===== config.mk =====
export PLATFORM = asap7
export DESIGN_NAME = reg_dump_reader_flat
export DESIGN_NICKNAME = d
export VERILOG_FILES = /design/src/rtl/reg_dump_if.sv /design/src/rtl/reg_dump_reader.sv /design/src/flat_wrapper.sv
export SDC_FILE = /design/constraint.sdc
export NUM_CORES = 1
export LEC_CHECK = 0
export BUFFER_PORTS_ARGS = -buffer_cell BUFx2_ASAP7_75t_R
export CELL_PAD_IN_SITES_DETAIL_PLACEMENT = 0
export CELL_PAD_IN_SITES_GLOBAL_PLACEMENT = 1
export CORE_MARGIN = 1.5
export CORE_UTILIZATION = 40
export CORNER = WC
export CTS_BUF_LIST = BUFx4_ASAP7_75t_R BUFx8_ASAP7_75t_R
export DETAILED_ROUTE_END_ITERATION = 6
export GPL_TIMING_DRIVEN = 1
export PLACE_DENSITY = 0.82
export SYNTH_ARGS = -nofsm -noshare
export SYNTH_HDL_FRONTEND = slang
export SYNTH_SLANG_ARGS = --single-unit

===== constraint.sdc =====
# times in ps, capacitances in fF
create_clock -name clk -period 1050 [get_ports clk]
set_input_delay 52.5 -clock clk [delete_from_list [all_inputs] [get_ports clk]]
set_output_delay 52.5 -clock clk [all_outputs]
set_load 1 [all_outputs]

===== src/rtl/reg_dump_if.sv =====
// reg_dump_if: bus between the register dump reader and its environment.
//   start         : request a dump (environment -> reader)
//   Read_register : register-file read address (reader -> register file)
//   Read_data     : combinational read data for Read_register
//   out_valid/out_ready/out_index/out_data : beat stream to downstream
//   busy, done    : status (done is a one-cycle completion pulse)
// modport master = the reader, modport slave = the environment.
interface reg_dump_if;
  logic        start;
  logic [4:0]  Read_register;
  logic [31:0] Read_data;
  logic        out_valid;
  logic        out_ready;
  logic [4:0]  out_index;
  logic [31:0] out_data;
  logic        busy;
  logic        done;

  modport master (
    input  start, Read_data, out_ready,
    output Read_register, out_valid, out_index, out_data, busy, done
  );
  modport slave (
    output start, Read_data, out_ready,
    input  Read_register, out_valid, out_index, out_data, busy, done
  );
endinterface


===== src/rtl/reg_dump_reader.sv =====
// reg_dump_reader: walks register indices FIRST_REG..LAST_REG through a
// register-file read port and streams each (index, value) as a ready/valid
// beat. One register is read per READ cycle, then held in SEND until the
// handshake completes, so a dump runs at one beat per two cycles.
//
// Ports:
//   clk   : clock, rising edge
//   reset : synchronous, active-low
//   bus   : reg_dump_if.master (start, Read_register, Read_data, out_valid,
//           out_ready, out_index, out_data, busy, done)
//
// Parameters: FIRST_REG (1..LAST_REG), LAST_REG (FIRST_REG..31).
// Optional macro REG_DUMP_SKIP_ZERO_EN: registers reading as zero produce
// no beat and cost a single cycle each.
//
// All outputs are registered.
module reg_dump_reader #(
  parameter int FIRST_REG = 1,
  parameter int LAST_REG  = 31
) (
  input  logic       clk,
  input  logic       reset,
  reg_dump_if.master bus
);

  typedef enum logic [1:0] {IDLE, READ, SEND, DONE} state_t;

  localparam logic [4:0] FIRST = 5'(FIRST_REG);
  localparam logic [4:0] LAST  = 5'(LAST_REG);

  state_t      r_state;
  logic [4:0]  r_addr;
  logic [4:0]  r_rd_reg;
  logic [4:0]  r_out_index;
  logic [31:0] r_out_data;
  logic        r_out_valid;
  logic        r_busy;
  logic        r_done;

  logic        w_last;
  logic        w_hs;
  logic        w_skip;
  logic [4:0]  w_addr_nxt;

  assign w_last     = (r_addr == LAST);
  assign w_hs       = r_out_valid & bus.out_ready;
  assign w_addr_nxt = r_addr + 5'd1;

`ifdef REG_DUMP_SKIP_ZERO_EN
  assign w_skip = (bus.Read_data == 32'd0);
`else
  assign w_skip = 1'b0;
`endif

  always_ff @(posedge clk) begin
    if (!reset) begin
      r_state     <= IDLE;
      r_addr      <= FIRST;
      r_rd_reg    <= 5'd0;
      r_out_index <= 5'd0;
      r_out_data  <= 32'd0;
      r_out_valid <= 1'b0;
      r_busy      <= 1'b0;
      r_done      <= 1'b0;
    end else begin
      case (r_state)
        IDLE: begin
          if (bus.start) begin
            r_state  <= READ;
            r_addr   <= FIRST;
            r_rd_reg <= FIRST;
            r_busy   <= 1'b1;
          end
        end
        READ: begin
          if (w_skip) begin
            // Zero register: no beat, move straight to the next index.
            if (w_last) begin
              r_state  <= DONE;
              r_rd_reg <= 5'd0;
              r_done   <= 1'b1;
            end else begin
              r_addr   <= w_addr_nxt;
              r_rd_reg <= w_addr_nxt;
            end
          end else begin
            r_out_data  <= bus.Read_data;
            r_out_index <= r_addr;
            r_out_valid <= 1'b1;
            r_rd_reg    <= 5'd0;
            r_state     <= SEND;
          end
        end
        SEND: begin
          // Beat is frozen until accepted; addr never passes LAST.
          if (w_hs) begin
            r_out_valid <= 1'b0;
            if (w_last) begin
              r_state <= DONE;
              r_done  <= 1'b1;
            end else begin
              r_state  <= READ;
              r_addr   <= w_addr_nxt;
              r_rd_reg <= w_addr_nxt;
            end
          end
        end
        DONE: begin
          // start is ignored here; always return to IDLE.
          r_state <= IDLE;
          r_done  <= 1'b0;
          r_busy  <= 1'b0;
          r_addr  <= FIRST;
        end
        default: begin
          r_state     <= IDLE;
          r_rd_reg    <= 5'd0;
          r_out_valid <= 1'b0;
          r_busy      <= 1'b0;
          r_done      <= 1'b0;
        end
      endcase
    end
  end

  assign bus.Read_register = r_rd_reg;
  assign bus.out_valid     = r_out_valid;
  assign bus.out_index     = r_out_index;
  assign bus.out_data      = r_out_data;
  assign bus.busy          = r_busy;
  assign bus.done          = r_done;

endmodule

===== src/flat_wrapper.sv =====
// flat-port wrapper written by rule: the top's interface ports become plain ports
module reg_dump_reader_flat 
#(
  parameter int FIRST_REG = 1,
  parameter int LAST_REG  = 31
)
  (clk, reset, bus_start, bus_Read_data, bus_out_ready, bus_Read_register, bus_out_valid, bus_out_index, bus_out_data, bus_busy, bus_done);
  reg_dump_if bus_i ();
  input  logic clk;
  input  logic reset;
  input wire logic [$bits(bus_i.start)-1:0] bus_start;
  input wire logic [$bits(bus_i.Read_data)-1:0] bus_Read_data;
  input wire logic [$bits(bus_i.out_ready)-1:0] bus_out_ready;
  output wire logic [$bits(bus_i.Read_register)-1:0] bus_Read_register;
  output wire logic [$bits(bus_i.out_valid)-1:0] bus_out_valid;
  output wire logic [$bits(bus_i.out_index)-1:0] bus_out_index;
  output wire logic [$bits(bus_i.out_data)-1:0] bus_out_data;
  output wire logic [$bits(bus_i.busy)-1:0] bus_busy;
  output wire logic [$bits(bus_i.done)-1:0] bus_done;
  assign bus_i.start = bus_start;
  assign bus_i.Read_data = bus_Read_data;
  assign bus_i.out_ready = bus_out_ready;
  assign bus_Read_register = bus_i.Read_register;
  assign bus_out_valid = bus_i.out_valid;
  assign bus_out_index = bus_i.out_index;
  assign bus_out_data = bus_i.out_data;
  assign bus_busy = bus_i.busy;
  assign bus_done = bus_i.done;
  reg_dump_reader #(.FIRST_REG(FIRST_REG), .LAST_REG(LAST_REG)) u_core (.clk(clk), .reset(reset), .bus(bus_i));
endmodule

; ---- Word level (Yosys, flattened, before mapping)
; Index checks and enable logic that the tools add are counted.
[totals]
out_inout_bits = 45
inputBits = 36
regBits = 52
[classes]
n_eq_ne = 8
n_reduce_logical = 11
muxes = 16
n_bitwise = 2
addsub = 1
[ops]
columns = cell, n
row1 = 5-bit one-hot mux with 3 select lines, 2
row2 = 5-bit 2-to-1 mux, 3
row3 = 2-bit one-hot mux with 4 select lines, 1
row4 = 4-bit AND reduction, 2
row5 = 2-bit 2-to-1 mux, 3
row6 = 1-bit one-hot mux with 2 select lines, 3
row7 = 2-bit AND reduction, 3
row8 = 2-bit nonzero test, 3
row9 = 5-bit by 1-bit adder with 5-bit output (second input constant), 1
row10 = 5-bit equality test (second input constant), 1
row11 = 2-bit equality test (second input constant), 2
row12 = 1-bit 2-to-1 mux, 4
row13 = 2-bit by 1-bit != test with 1-bit output (second input constant), 2
row14 = 2-bit != test (second input constant), 2
row15 = 3-bit AND reduction, 1
row16 = 3-bit nonzero test, 1
row17 = 2-bit by 1-bit equality test with 1-bit output (second input constant), 1
row18 = 2-bit logical NOT, 1
row19 = 1-bit AND, 1
row20 = 1-bit inverter, 1

; ---- Logic depth before layout (Yosys ltp)
[logic_depth]
depth_word = 4
mapped_depth = 7
mapped_depth_nobuf = 4

; ---- Worst setup path before layout
; No wires, ideal clock.
[synth_path]
path_kind = register -> register
start = register u_core.r_addr[2]
end = register u_core.r_addr[1]
n_path_buf = 1
setup_slack_ps = 695.1
synth_period_minus_slack_ps = 354.9
path_stages_with_launch = 6
setup_time_ps = 29.8
t_arrival_ps = 325.1
cell_sequence = DFFHQNx1 -> OR5x1 -> BUFx6f -> NAND3x1 -> AO211x2 -> AO33x2
[synth_between]
elab_chain_cells = 3
[synth_rtl]
columns = item, line
row1 = from (decl), reg_dump_reader.sv:32  ; logic [4:0] r_addr;
row2 = from (signal assigned), reg_dump_reader.sv:83  ; r_addr <= w_addr_nxt;
row3 = from (signal assigned), reg_dump_reader.sv:103  ; r_addr <= w_addr_nxt;
row4 = 5-bit equality test, reg_dump_reader.sv:45  ; assign w_last = (r_addr == LAST);
row5 = 2-bit != test (no source line), --
row6 = 4-bit AND reduction (no source line), --
; Every way passes these cells.
; A chain may end at the register's enable or synchronous reset.

; ---- Worst setup path after layout
[layout_path]
start = register u_core.r_state[0]
end = register u_core.r_out_data[31], in the netlist u_core.bus.out_data[31]
[layout_between]
elab_chain_cells = 1
[layout_rtl]
columns = item, line
row1 = from (decl), reg_dump_reader.sv:31  ; state_t r_state;
row2 = from (signal assigned), reg_dump_reader.sv:57  ; r_state <= IDLE;
row3 = from (signal assigned), reg_dump_reader.sv:69  ; r_state <= READ;
row4 = from (signal assigned), reg_dump_reader.sv:79  ; r_state <= DONE;
row5 = 2-bit by 1-bit equality test with 1-bit output, reg_dump_reader.sv:66  ; case (r_state)
row6 = to (signal assigned), reg_dump_reader.sv:87  ; r_out_data <= bus.Read_data;
row7 = to (decl), reg_dump_reader.sv:35  ; logic [31:0] r_out_data;
; Every way passes these cells.

==> results.cfg <==
[cts]
clockRootBuffer = BUFx4
cts_buffer_depth = 2
cts_tree = built
cts_hold_buf = 0
clk_latency_ps = 84
postCtsSetupRepairBufs = 0
ctsResizeCount = 0
clkTransAtPathRegs_ps = 43
cts_inserted_buffers = 5
htree_levels = 2
cts.sinks = 52

[finish]
antenna_cells = 0
layout_common_cells = BUFx2 (82), INVx1 (51), DFFHQNx1 (51)
mostFrequentLayoutCell = BUFx2
fillers = 500
fin_cells = 408
finish.utilization_pct = 45.79
multi_input_area_sq_um = 15.24
areaGrowthSynthToFinish_pct = 10.64
drive_gt1_share_pct = 46.75
regArea_sq_um = 15.18
finalNetCount = 373

[floorplanning]
initial_utilization_pct = 41.39
rows = 35
fp.dieH_um = 12.72
ios = 81
coreArea_sq_um = 91.34
die_w_um = 12.72
die_area_sq_um = 161.8

[worst_setup_path]
endpoint_kind = flop
crit_fanout = 41
cp.arrival_ps = 627
start_kind = flop
r2r_start = u_core.r_state[0]
worstReg2RegEnd = u_core.bus.out_data[31]
crit_required_ps = 1113
r2r_cells = 4
rrSetupSlack_ps = 486
crit_type = reg2reg

[grt]
grt_pass1_vias = 2519
grt_start_max_net_pins = 52
grt_use_total_pct = 5.602
grt_remaining_overflow = 0
grt_pass1_wl_um = 1199

[status]
status = complete, no violations

[drt]
ant_nets = 0
wl_per_cell_um = 1.873
drt_first_pass_iters = 3
drt_iter0_markers = 91
finalWirelength_um = 764
vias = 2639
vias_per_cell = 6.468
drc = 0

[placed_design]
place_hpwl_um = 557.9
pre_cts_ws_ps = 492.9
gp_congestion = 0.4878
dp_cells = 400
io_buffers = 80

[logic_synthesis]
synth_fp_nets = 345
synth_area_sq_um = 37.81
ys_ff_latch = 52
ys_types = 34
synthCells = 309
syn_area_per_cell_sq_um = 0.1223
ys_warn_count = 1
yosysSeqAreaShare_pct = 40.11

[timing]
fin_crit_ps = 563.8
tightest_slew_ps = 235.0
slew_viol_final = 0
hold_viol = 0
period_share_pct = 53.69
fin_setup_tns_ps = 0
finalSetupViolCount = 0
finClkSkew_ps = 5.526
timing.fmax_mhz = 1774
rsz0062_at_grt = no
setup_slack_ps = 486.2
max-slew-margin-rel_pct = 26.58

[hold_path]
hold-path-cell-count = 2
hold_class = in2reg
min_from = bus_Read_data[28]
min_to = u_core.bus.out_data[28]

[job]
cap_violations = 0

[power]
irDropWorstVdd_v = 0.0006130
leakage_nw = 533.3
power.density_nw_per_um2 = 2362
## state kept, by name, indices dropped and copies added (netlist names)
register,cells
u_core.bus.done,1
u_core.bus.busy,1
u_core.r_addr,5
u_core.bus.out_valid,1
u_core.bus.out_index,5
u_core.bus.out_data,32
u_core.bus.Read_register,5
u_core.r_state,2
## cell usage after synthesis
library cell  number  share of area (%)
OR4x1              2               0.54
XOR2x2             1               0.42
BUFx12f            1               0.69
OAI22x1            1               0.39
OR5x1              1               0.31
AND4x1             2               0.54
INVx1             51                5.9
INVx3              1               0.19
AND3x2             1               0.27
AOI221x1           1               0.54
OA211x2           46                 14
AND2x2             2               0.46
XNOR2x2            1               0.42
AO211x2            1               0.62
NAND3x1            1               0.42
BUFx6f             4                1.5
DFFHQNx1          52                 40
OAI21x1            4                1.2
NOR3x1             1               0.42
OR4x2              1               0.31
NAND2x1            4               0.93
INVx5              1               0.27
AO33x2             1               0.39
AOI21x1            2               0.62
AND5x1             4                1.2
BUFx2             55                 11
NOR2x1             4               0.93
INVx2              1               0.15
OR3x1              4               0.93
AO21x1            41                9.5
BUFx3              1               0.23
AND3x1             6                1.4
OA31x2             2                1.2
OA21x2             8                2.2
## power by group
group          internal, mW  total (mW)  switching [mW]  leakage, nW
clock network        0.0121      0.0264          0.0143         15.9
logic                0.0110      0.0202         0.00884          377
registers            0.0504      0.0522         0.00168          140
## cell families after synthesis
family | count (synthesis) | share of synthesized area (%)
buf+inv | 115 | 19.59
simple gates | 33 | 8.677
xor+xnor | 2 | 0.8484
compound gates | 107 | 30.78
flops | 52 | 40.11
## per-stage QoR
stage / area [sq um] / power (mW) / hold slack (ps)
after detailed placement: 40.90 / 0.07471 / 108.3
after global routing: 41.83 / 0.1022 / 6.406
final: 41.83 / 0.09881 / 11.71
after floorplan: 37.81 / 0.07182 / 71.65
after global placement: 40.90 / 0.07458 / 106.6
after CTS: 41.83 / 0.09976 / 10.29
## worst max-delay path by stage
| stage | start | endpoint | slack, ps |
|---|---|---|---|
| floorplan | u_core.r_addr[2] | u_core.r_addr[1] | 695 |
| global placement | u_core.r_state[0] | u_core.bus.out_data[6] | 499 |
| detailed placement | u_core.r_state[0] | u_core.bus.out_data[6] | 493 |
| CTS | u_core.r_state[0] | u_core.bus.out_data[6] | 489 |
| global route | u_core.r_state[0] | u_core.bus.out_data[31] | 462 |
| finish | u_core.r_state[0] | u_core.bus.out_data[31] | 486 |
## per-layer routing
metal | GRT usage [%] | up-vias | routed length, um
M1 | - | 1067 | -
M2 | 12.69 | 1381 | 312
M3 | 10.04 | 140 | 333
M4 | 2.479 | 51 | 71
M5 | 2.374 | 0 | 47
M6 | 0 | 0 | 0
M7 | 0 | - | 0
## cell type report
type	instances	area share, %
sequential	52	36.28
multi-input combinational	142	36.42
clock buffer	7	2.056
clock inverter	1	0.1743
inverter	54	5.891
timing repair buffer	82	14.29
tap	70	4.880
## critical path, stage by stage (launching register included)
cell      delay, ps
DFFHQNx1        183
INVx5            95
NAND2x1          77
BUFx2           106
OA211x2          68
(Power assumes the default switching activity.)
